`config.mk`:
```
export PLATFORM = asap7
export DESIGN_NAME = dpi_vec_unpacker_flat
export DESIGN_NICKNAME = d
export VERILOG_FILES = /design/src/rtl/dpi_vec_unpacker_if.sv /design/src/rtl/dpi_vec_unpacker.sv /design/src/flat_wrapper.sv
export SDC_FILE = /design/constraint.sdc
export NUM_CORES = 1
export LEC_CHECK = 0
export BUFFER_PORTS_ARGS = -buffer_cell BUFx4_ASAP7_75t_R
export CAP_MARGIN = 20
export CORE_MARGIN = 1
export CORE_UTILIZATION = 50
export CORNER = BC
export CTS_CLUSTER_DIAMETER = 50
export DETAILED_ROUTE_END_ITERATION = 16
export GPL_ROUTABILITY_DRIVEN = 0
export PLACE_DENSITY = 0.81
export SYNTH_ARGS = -nofsm -noshare
export SYNTH_HDL_FRONTEND = slang
export SYNTH_SLANG_ARGS = --single-unit
```
`constraint.sdc`:
```
# times in ps, capacitances in fF
create_clock -name clk -period 337 [get_ports clk]
set_input_delay 67.4 -clock clk [delete_from_list [all_inputs] [get_ports clk]]
set_output_delay 67.4 -clock clk [all_outputs]
set_load 1 [all_outputs]
```
`src/rtl/dpi_vec_unpacker_if.sv`:
```
// Handshake bundle for the DPI word-stream unpacker: a word stream in,
// one reassembled wide vector out, plus the frame-length error pulse.
interface dpi_vec_unpacker_if #(
   parameter int WIDTH  = 129,
   parameter int WORD_W = 32
);
   logic              in_valid;
   logic              in_ready;
   logic [WORD_W-1:0] in_data;
   logic              in_last;
   logic              out_valid;
   logic              out_ready;
   logic [WIDTH-1:0]  out_data;
   logic              out_pad_err;
   logic              err_len;

   // Producer of words / consumer of vectors.
   modport master (
      output in_valid, in_data, in_last, out_ready,
      input  in_ready, out_valid, out_data, out_pad_err, err_len
   );

   // The unpacker itself.
   modport slave (
      input  in_valid, in_data, in_last, out_ready,
      output in_ready, out_valid, out_data, out_pad_err, err_len
   );
endinterface

```
`src/rtl/dpi_vec_unpacker.sv`:
```
// Rebuilds a WIDTH-bit vector from 32-bit svBitVecVal words (LSW first),
// checks frame length and the unused pad bits of the final word, and
// hands the vector to the evaluation core over a valid/ready handshake.
module dpi_vec_unpacker #(
   parameter int WIDTH  = 129,
   parameter int WORD_W = 32
) (
   input logic               clk,
   input logic               rst,
   dpi_vec_unpacker_if.slave bus
);
   localparam int NWORDS = (WIDTH + WORD_W - 1) / WORD_W;
   localparam int CNT_W  = (NWORDS > 1) ? $clog2(NWORDS) : 1;
   localparam int PAD_LO = WIDTH % WORD_W;
   localparam logic [CNT_W-1:0] LAST_IDX = CNT_W'(NWORDS - 1);

   typedef enum logic [1:0] {COLLECT, HOLD, DISCARD} state_t;

   state_t           state_reg,    state_next;
   logic [CNT_W-1:0] count_reg,    count_next;
   logic [WIDTH-1:0] asm_reg,      asm_next;
   logic [WIDTH-1:0] out_data_reg, out_data_next;
   logic             pad_err_reg,  pad_err_next;
   logic             err_len_reg,  err_len_next;

   logic [WIDTH-1:0] merged;
   logic             pad_bad;
   logic             accept;

   // Assembly register with the incoming word dropped into the slot
   // selected by the word count; the top slot is truncated at WIDTH so
   // pad bits never reach the vector.
   for (genvar gi = 0; gi < NWORDS; gi++) begin : g_slot
      localparam int LO = gi * WORD_W;
      localparam int SW = (WIDTH - LO < WORD_W) ? (WIDTH - LO) : WORD_W;
      assign merged[LO +: SW] = (count_reg == CNT_W'(gi)) ? bus.in_data[SW-1:0]
                                                          : asm_reg[LO +: SW];
   end

   // Pad bits exist only when the vector does not fill the last word.
   if (PAD_LO != 0) begin : g_pad
      assign pad_bad = |bus.in_data[WORD_W-1:PAD_LO];
   end else begin : g_no_pad
      assign pad_bad = 1'b0;
   end

   // No word is taken while a result is waiting, nor while reset is held.
   assign bus.in_ready    = (state_reg != HOLD) && !rst;
   assign accept          = bus.in_valid && bus.in_ready;
   assign bus.out_valid   = (state_reg == HOLD);
   assign bus.out_data    = out_data_reg;
   assign bus.out_pad_err = pad_err_reg;
   assign bus.err_len     = err_len_reg;

   // State and datapath register update.
   always_ff @(posedge clk or posedge rst) begin
      if (rst) begin
         state_reg    <= COLLECT;
         count_reg    <= '0;
         asm_reg      <= '0;
         out_data_reg <= '0;
         pad_err_reg  <= 1'b0;
         err_len_reg  <= 1'b0;
      end else begin
         state_reg    <= state_next;
         count_reg    <= count_next;
         asm_reg      <= asm_next;
         out_data_reg <= out_data_next;
         pad_err_reg  <= pad_err_next;
         err_len_reg  <= err_len_next;
      end
   end

   // Frame sequencing: collect words, publish on a well-formed frame,
   // flag short/long frames and skip the tail of a long one.
   always_comb begin
      state_next    = state_reg;
      count_next    = count_reg;
      asm_next      = asm_reg;
      out_data_next = out_data_reg;
      pad_err_next  = pad_err_reg;
      err_len_next  = 1'b0;
      case (state_reg)
         COLLECT: begin
            if (accept) begin
               if (count_reg == LAST_IDX) begin
                  count_next = '0;
                  asm_next   = '0;
                  if (bus.in_last) begin
                     out_data_next = merged;
                     pad_err_next  = pad_bad;
                     state_next    = HOLD;
                  end else begin
                     err_len_next = 1'b1;
                     state_next   = DISCARD;
                  end
               end else if (bus.in_last) begin
                  // Short frame: drop what was gathered.
                  err_len_next = 1'b1;
                  count_next   = '0;
                  asm_next     = '0;
               end else begin
                  asm_next   = merged;
                  count_next = count_reg + CNT_W'(1);
               end
            end
         end
         HOLD: begin
            if (bus.out_ready) begin
               pad_err_next = 1'b0;
               state_next   = COLLECT;
            end
         end
         DISCARD: begin
            if (accept && bus.in_last) begin
               state_next = COLLECT;
            end
         end
         default: begin
            state_next = COLLECT;
         end
      endcase
   end
endmodule

```
`src/flat_wrapper.sv`:
```
// flat-port wrapper written by rule: the top's interface ports become plain ports
module dpi_vec_unpacker_flat 
#(
   parameter int WIDTH  = 129,
   parameter int WORD_W = 32
)
  (clk, rst, bus_in_valid, bus_in_data, bus_in_last, bus_out_ready, bus_in_ready, bus_out_valid, bus_out_data, bus_out_pad_err, bus_err_len);
  dpi_vec_unpacker_if #(.WIDTH(WIDTH), .WORD_W(WORD_W)) bus_i ();
  input logic clk;
  input logic rst;
  input wire logic [$bits(bus_i.in_valid)-1:0] bus_in_valid;
  input wire logic [$bits(bus_i.in_data)-1:0] bus_in_data;
  input wire logic [$bits(bus_i.in_last)-1:0] bus_in_last;
  input wire logic [$bits(bus_i.out_ready)-1:0] bus_out_ready;
  output wire logic [$bits(bus_i.in_ready)-1:0] bus_in_ready;
  output wire logic [$bits(bus_i.out_valid)-1:0] bus_out_valid;
  output wire logic [$bits(bus_i.out_data)-1:0] bus_out_data;
  output wire logic [$bits(bus_i.out_pad_err)-1:0] bus_out_pad_err;
  output wire logic [$bits(bus_i.err_len)-1:0] bus_err_len;
  assign bus_i.in_valid = bus_in_valid;
  assign bus_i.in_data = bus_in_data;
  assign bus_i.in_last = bus_in_last;
  assign bus_i.out_ready = bus_out_ready;
  assign bus_in_ready = bus_i.in_ready;
  assign bus_out_valid = bus_i.out_valid;
  assign bus_out_data = bus_i.out_data;
  assign bus_out_pad_err = bus_i.out_pad_err;
  assign bus_err_len = bus_i.err_len;
  dpi_vec_unpacker #(.WIDTH(WIDTH), .WORD_W(WORD_W)) u_core (.clk(clk), .rst(rst), .bus(bus_i));
endmodule
```
==> results of run 1 <==
cell usage after synthesis, drive strengths merged:
library cell	n
AND2	9
AND3	9
AO21	8
AO22	1
AO32	131
AOI21	129
AOI221	1
BUF	131
DFFASRHQN	264
INV	269
NAND2	130
NOR2	3
OA21	1
OA211	128
OR4	6
OR5	4
TIEHI	1
XNOR2	1
XOR2	1
critical path, delay by kind of cell (launching register included):
kind                   cells  cell delay (ps)
AO/OA/AOI/OAI              2               52
buffers and inverters      1               39
AND/OR/NAND/NOR            3               78
flip-flops                 1               56
per-layer routing:
metal / track usage (%) / up-vias / part of all wire (%) / wire, um
M7: 0 / - / 0 / 0
M6: 0 / 0 / 0 / 0
M5: 1.862 / 0 / 2.6 / 102
M4: 2.566 / 140 / 14 / 542
M3: 20.52 / 1035 / 49 / 1931
M2: 26.49 / 7219 / 35 / 1368
M1: - / 4574 / - / -
report_power, final:
part / leakage (nW) / total, mW / switching, mW / internal, mW
combinational: 90.9 / 1.52 / 0.824 / 0.691
clock: 7.42 / 1.06 / 0.413 / 0.648
sequential: 30.5 / 1.82 / 0.264 / 1.56
total: 129 / 4.40 / 1.50 / 2.90
per-stage QoR:
step | cells | area [um2] | power [mW] | worst slack (ps) | hold slack [ps]
finish | 1747 | 218.4 | 4.397 | 77.24 | 8.380
global route | 1747 | 218.4 | 4.546 | 69.74 | 4.611
CTS | 1747 | 218.4 | 4.402 | 77.42 | 7.876
detailed placement | 1695 | 209.9 | 3.357 | 52.63 | 39.51
global placement | 1694 | 209.5 | 3.323 | 55.82 | 39.22
floorplan | 1490 | 196.9 | 2.932 | 0.2724 | 38.04
layout by cell type (no fill, tap or decap), drive strengths merged:
cell type / n
INV: 270
DFFASRHQN: 264
TIEHI: 264
BUF: 245
AO32: 131
NAND2: 130
AOI21: 129
OA211: 128
AND2: 9
AND3: 9
AO21: 8
OR4: 6
OR5: 4
NOR2: 3
AOI221: 1
XOR2: 1
AO22: 1
OA21: 1
XNOR2: 1
kinds of logic (layout without fill, tap and decap cells):
kind of cell,after synthesis,count (layout),synth area share [%]
buf+inv,400,515,12.91
flops,264,264,53.97
other cells,1,264,0.02359
compound gates,399,399,25.02
simple gates,161,161,7.895
xor+xnor,2,2,0.1730
cell type report:
class	count	area share (%)
flip-flops and latches	264	45.82
tie cells	264	5.287
repair buffers	194	9.539
inverters	269	5.414
multi-input cells	562	28.13
clock buffers	51	3.885
clock inverters	1	0.03338
well taps	142	1.896
worst paths after layout:
| path | end | cells after the start | slack [ps] | startpoint |
|---|---|---|---|---|
| min reg2reg | u_core.bus.out_data[114] | 1 | 39 | u_core.bus.out_data[114] |
| max reg2reg | u_core.bus.out_data[49] | 6 | 77 | u_core.state_reg[1] |
| max in group asynchronous | u_core.bus.out_data[120] | 3 | 209 | rst |
| min | u_core.bus.out_data[95] | 2 | 8 | rst |
| min in group clk | u_core.state_reg[1] | 2 | 12 | bus_in_last |
| max | u_core.bus.out_data[49] | 6 | 77 | u_core.state_reg[1] |
==> results_dict.tcl, run 1 <==
set metrics [dict create \
    cts_num_sinks 264 \
    post-route-period-util_pct 77.08 \
    synth_top_area_cell "DFFASRHQNx1" \
    cts_setup_buffers 0 \
    grt_overflow_total 0 \
    clockBufferDepth 3 \
    path_class "flip-flop to flip-flop" \
    drtIter0Drc 492 \
    cts_buffers 29 \
    grt_pass1_wl_um 6221 \
    yosys.cell_types.count 27 \
    cp.required_ps 393 \
    drtAntennaViolNets 0 \
    cp-start-kind "flip-flop" \
    dr.pass1.iters 6 \
    cp-end-kind "flip-flop" \
    slowest_stage "DFFASRHQNx1" \
    hpwl_um 2661 \
    crit_chain "AND2x4 > AND3x1 > AND3x2 > BUFx3 > OA211x2 > AOI21x1" \
    yosysTopAreaCellShare_pct 53.97 \
    max_freq_ghz 3.850 \
    cp_max_fo 37 \
    slew_headroom_pct 21.39 \
    drcViolationCount 0 \
    finalMaxSlewViolations 0 \
    setup_viol 0 \
    cts_hold_buf 0 \
    setup_tns_ps 0 \
    clock_skew_ps 5.997 \
    regArea_um2 100.1 \
    num-nets-final 1621 \
    max_stage_delay_ps 56 \
    status "complete, no violations" \
    hold_viol 0 \
    fin_util_pct 59.27 \
    syn_inst 1227 \
    vias 12970 \
    grt_usage_pct 10.44 \
    area_growth_pct 17.80 \
    rsz0062_at_grt "no" \
    p_leak_nw 128.8 \
    cap_violations 0 \
    synth_area_um2 185.4 \
    drive_gt1_share_pct 24.67 \
    yosysSeqAreaShare_pct 53.97 \
    start_util_pct 50.31 \
    core_region_area_um2 368.5 \
    ys_ff_latch 264 \
    die_x_um 21.26 \
    cts_tree "built" \
    cts_resized 0 \
    portBuffers 169 \
    wl_per_cell_um 2.258 \
    die_area_um2 451.8 \
    ys_top_cells_by_area "DFFASRHQNx1, AO32x1, AOI21x1" \
    cts-htree-levels 1 \
    peakVddDrop_mv 8.566 \
    n_fill_cell 1871 \
    ioPinCount 170 \
    tightest_slew_ps 251.5 \
    finalCriticalPeriod_ps 259.8 \
    avgSynthCellArea_um2 0.1511 \
    cts_root_buf "BUFx4" \
    routed_wl_um 3945 \
    power_density_mw_per_mm2 20130 \
    clkTransAtPathRegs_ps 14 \
    multiInputGateArea_um2 61.44 \
    largest_reg_flops 129 \
    worstSkewPairLatency_ps 75 \
    yosysWarnings 1 \
    grt_max_degree 113 \
    first_global_vias 11430 \
    hp-class "input port to async pin" \
    n_antenna_cell 0 \
    die_h_um 21.26 \
    cp_data_arrival_time_ps 316 \
    viasPerCell 7.423 \
    placement_rows 71 \
]
No activity file was read; power rests on OpenSTA's default activity.
==> inputs of run 2 (changes only) <==
- PLACE_DENSITY: 0.81 -> 0.79
- clock period: 337 -> 260 ps (I/O delays scaled with it)
==> run 2 against run 1 <==
  * Flip-flop and latch count did not move
  * Via count hardly changed
  * Critical path type is now flip-flop to output pin
  * Sequential share of layout area is 0.36 points lower
  * Setup slack worse by 63 ps
  * Utilization grew 0.47 points
  * Non-clock buffer count grew 33
  * Critical endpoint is now bus_in_ready
  * Largest cell class unchanged
  * Hold slack got worse by 3.3 ps
  * Highest routed layer unchanged
  * Wire length decreased by 0.58%
  * Register-to-register slack worse by 59 ps
  * Final area rose by 0.79%
==> results_dict.tcl, run 2 (synthesis gave the netlist of run 1 again) <==
set metrics [dict create \
    vias 12980 \
    cts_tree "built" \
    cp_max_fo 4 \
    start_util_pct 50.31 \
    cts_root_buf "BUFx4" \
    cap_violations 0 \
    die_x_um 21.26 \
    first_global_vias 11490 \
    wl_per_cell_um 2.205 \
    post-route-period-util_pct 94.41 \
    r2r_slack_ps 19 \
    die_area_um2 451.8 \
    worstSkewPairLatency_ps 76 \
    routed_wl_um 3922 \
    grt_usage_pct 10.37 \
    hpwl_um 2653 \
    portBuffers 169 \
    max_freq_ghz 4.074 \
    setup_viol 0 \
    placement_rows 71 \
    setup_tns_ps 0 \
    path_class "flip-flop to output pin" \
    drive_gt1_share_pct 26.15 \
    tightest_slew_ps 311.5 \
    hold_viol 0 \
    cp_data_arrival_time_ps 193 \
    die_h_um 21.26 \
    finalCriticalPeriod_ps 245.5 \
    cts_num_sinks 264 \
    critPathTopFamily "flip-flops" \
    cp-end-kind "output pin" \
    layout_setup_ws_ps 14.52 \
    p_leak_nw 130.3 \
    drcViolationCount 0 \
    viasPerCell 7.295 \
    path_buf_inv 2 \
    core_region_area_um2 368.5 \
    num-nets-final 1655 \
    dr.pass1.iters 4 \
    cp-start-kind "flip-flop" \
    grt_overflow_total 0 \
    cts-htree-levels 1 \
    rsz0062_at_grt "no" \
    finalMaxSlewViolations 0 \
    drtAntennaViolNets 0 \
    cts_buffers 30 \
    holdWs_ps 5.056 \
    slowest_stage "DFFASRHQNx1" \
    drtIter0Drc 460 \
    n_antenna_cell 0 \
    status "complete, no violations" \
    clock_skew_ps 5.740 \
    slew_headroom_pct 2.659 \
    max_stage_delay_ps 52 \
    fin_util_pct 59.74 \
    largest_reg_flops 129 \
    crit_chain "INVx1 > AND2x2 > NOR2x1 > BUFx4" \
    pre_cts_slack_ps 20.79 \
    area_growth_pct 18.74 \
    placed_area_um2 210.5 \
    grt_max_degree 128 \
    peakVddDrop_mv 9.109 \
    power_density_mw_per_mm2 25510 \
    cp.required_ps 208 \
    most-common-layout-cells "INVx1, DFFASRHQNx1, TIEHIx1, BUFx4, AO32x1" \
    cts_resized 0 \
    final_area_um2 220.2 \
    grt_pass1_wl_um 6210 \
    ioPinCount 170 \
    clockBufferDepth 3 \
    clkTransAtPathRegs_ps 12 \
    hp-class "input port to flip-flop" \
    final_common_cell "INVx1" \
]
run 2: cell types whose count changed in the layout (fill, tap and decap cells not counted), sizes merged:
cell,previous run,this run
BUF,245,278
INV,270,269
run 2: through the flow:
stage	instances	power, mW
global route	1779	5.815
CTS	1761	5.619
detailed placement	1704	4.343
floorplan	1490	3.796
finish	1779	5.617
global placement	1704	4.307
run 2: final timing paths:
path,cells past startpoint,end,start
worst max-delay path,4,bus_in_ready,u_core.state_reg[0]
worst min-delay path,2,u_core.asm_reg[71],bus_in_data[7]
worst max register to register,6,u_core.bus.out_data[1],u_core.state_reg[1]
worst min register to register,1,u_core.bus.out_data[86],u_core.bus.out_data[86]
max in group asynchronous,5,u_core.asm_reg[82],rst
min in group asynchronous,4,u_core.count_reg[2],rst
run 2: metal layers:
metal  wire length [um]  global-route usage (%)  up-vias
M3                 1877                   19.40      948
M6                    0                       0        0
M5                  117                   2.281        0
M4                  485                   2.472      132
M1                    -                       -     4640
M7                    0                       0        -
M2                 1441                   27.22     7258
run 2: what timing repair did:
action | 4_1_cts | 5_1_grt
endpoints found under the hold margin | 7 | 32
setup buffers | 0 | 0
hold buffers | 6 | 18
run 2: final cells by class:
class | count | area (um2)
fillers | 1807 | 148.4
flip-flops and latches | 264 | 100.1
multi-input cells | 562 | 61.44
repair buffers | 227 | 23.14
inverters | 269 | 11.91
tie cells | 264 | 11.55
clock buffers | 51 | 7.902
well taps | 142 | 4.141
run 2: power by group:
group | switching, mW | internal, mW | total (mW) | leakage [nW]
Clock | 0.523 | 0.764 | 1.29 | 6.71
Combinational | 1.06 | 0.902 | 1.96 | 93.1
Sequential | 0.347 | 2.02 | 2.37 | 30.5
==> inputs of run 3 (changes only) <==
- CELL_PAD_IN_SITES_DETAIL_PLACEMENT: not set -> 0
- CELL_PAD_IN_SITES_GLOBAL_PLACEMENT: not set -> 1
- CORE_UTILIZATION: 50 -> 48
- PLACE_DENSITY: 0.79 -> 0.89
==> run 3 against run 2 <==
  * Combinational power barely moved
  * Count of clock-buffer cells in the layout grew 5
  * Critical path type unchanged
  * Die area rose by 3.8%
  * Largest power group unchanged
  * Utilization is 1.7 points lower
  * Final area grew 0.53%
==> results_dict.tcl, run 3 (synthesis gave the netlist of run 1 again) <==
set metrics [dict create \
    path_buf_inv 2 \
    crit_chain "INVx1 > AND2x2 > NOR2x1 > BUFx4" \
    ioPinCount 170 \
    cp.required_ps 208 \
    area_growth_pct 19.37 \
    finalMaxSlewViolations 0 \
    clock_skew_ps 5.096 \
    largest_reg_flops 129 \
    routed_wl_um 3962 \
    setup_tns_ps 0 \
    first_global_vias 11310 \
    n_fill_cell 1931 \
    cts_root_buf "BUFx4" \
    hp-class "input port to flip-flop" \
    drtAntennaViolNets 0 \
    hold_depth 2 \
    setup_viol 0 \
    cts-htree-levels 1 \
    cts_setup_buffers 0 \
    grt_usage_pct 10.00 \
    cts_tree "built" \
    tightest_slew_ps 181.3 \
    n_antenna_cell 0 \
    num-nets-final 1663 \
    worstSkewPairLatency_ps 75 \
    fin_util_pct 58.08 \
    die_x_um 21.65 \
    grt_overflow_total 0 \
    drive_gt1_share_pct 26.73 \
    multiInputGateArea_um2 61.44 \
    cap_violations 0 \
    cp_max_fo 4 \
    viasPerCell 7.265 \
    cp-end-kind "output pin" \
    dr.pass1.iters 4 \
    p_leak_nw 131.2 \
    placement_rows 72 \
    ff2ff_path_depth 6 \
    post-route-period-util_pct 93.15 \
    hpwl_um 2670 \
    die_h_um 21.65 \
    final_common_cell "INVx1" \
    critPathTopFamily "flip-flops" \
    drtIter0Drc 501 \
    cp-start-kind "flip-flop" \
    core_region_area_um2 381.1 \
    regArea_um2 100.1 \
    cts_buffers 30 \
    slew_headroom_pct 43.36 \
    wl_per_cell_um 2.208 \
    power_density_mw_per_mm2 25320 \
    cts_num_sinks 264 \
    most-common-layout-cells "INVx1, DFFASRHQNx1, TIEHIx1, BUFx4, AO32x1" \
    die_area_um2 468.9 \
    finalCriticalPeriod_ps 242.2 \
    r2r_slack_ps 34 \
    max_freq_ghz 4.129 \
    start_util_pct 48.66 \
    cp_data_arrival_time_ps 190 \
    crit_cells 4 \
    clkTransAtPathRegs_ps 12 \
    clockBufferDepth 3 \
    drcViolationCount 0 \
    path_class "flip-flop to output pin" \
    hold_viol 0 \
    max_stage_delay_ps 52 \
    status "complete, no violations" \
    grt_pass1_wl_um 6076 \
    rsz0062_at_grt "no" \
    slowest_stage "DFFASRHQNx1" \
    portBuffers 169 \
    vias 13030 \
    grt_max_degree 144 \
    peakVddDrop_mv 9.622 \
]
-- run 3: cell type report --
cell class / instances / share of cell area [%]
flip-flops and latches: 264 / 45.22
inverters: 269 / 5.382
clock buffers: 56 / 3.544
repair buffers: 235 / 10.98
well taps: 144 / 1.897
tie cells: 264 / 5.217
multi-input cells: 562 / 27.76
-- run 3: per-stage QoR --
step	instance area, um2	hold slack (ps)	setup WS [ps]	std cells	total power, mW
after floorplan	197.0	38.04	0.9241	1490	3.796
after detailed placement	211.1	39.33	21.81	1709	4.365
final	221.3	4.664	17.82	1794	5.605
after global routing	221.3	0.2906	6.839	1794	5.801
after CTS	219.3	0.1418	13.92	1770	5.610
after global placement	211.1	39.16	24.11	1709	4.335
-- run 3: final timing paths --
check,startpoint,endpoint
max,u_core.state_reg[0],bus_in_ready
min,bus_in_data[2],u_core.asm_reg[98]
max reg2reg,u_core.count_reg[2],u_core.asm_reg[24]
min reg2reg,u_core.bus.out_data[75],u_core.bus.out_data[75]
max in group asynchronous,rst,u_core.asm_reg[104]
min in group asynchronous,rst,u_core.bus.err_len
-- run 3: worst register-to-register path, stage delays in order (launching register included) --
cell and delay (ps):
DFFASRHQNx1 54, INVx1 17, AND3x4 25, NOR2x2 13, AND2x2 42, BUFx6f 29, AO32x1 32
-- run 3: metal layers --
| layer | up-vias | GRT usage (%) | wire length [um] |
|---|---|---|---|
| M7 | - | 0 | 0 |
| M6 | 0 | 0 | 0 |
| M5 | 0 | 2.369 | 131 |
| M4 | 137 | 2.227 | 447 |
| M3 | 978 | 20.03 | 1981 |
| M2 | 7257 | 24.59 | 1402 |
| M1 | 4661 | - | - |
-- run 3: report_power, final --
group	internal (mW)	total [mW]	switching, mW
clock network	0.734	1.26	0.526
registers	2.02	2.36	0.341
logic	0.912	1.98	1.07
total	3.66	5.60	1.94
-- run 3: repair_timing --
action | CTS | global route
gates resized for setup | 0 | 0
hold endpoints to repair | 7 | 40
hold buffers | 5 | 23
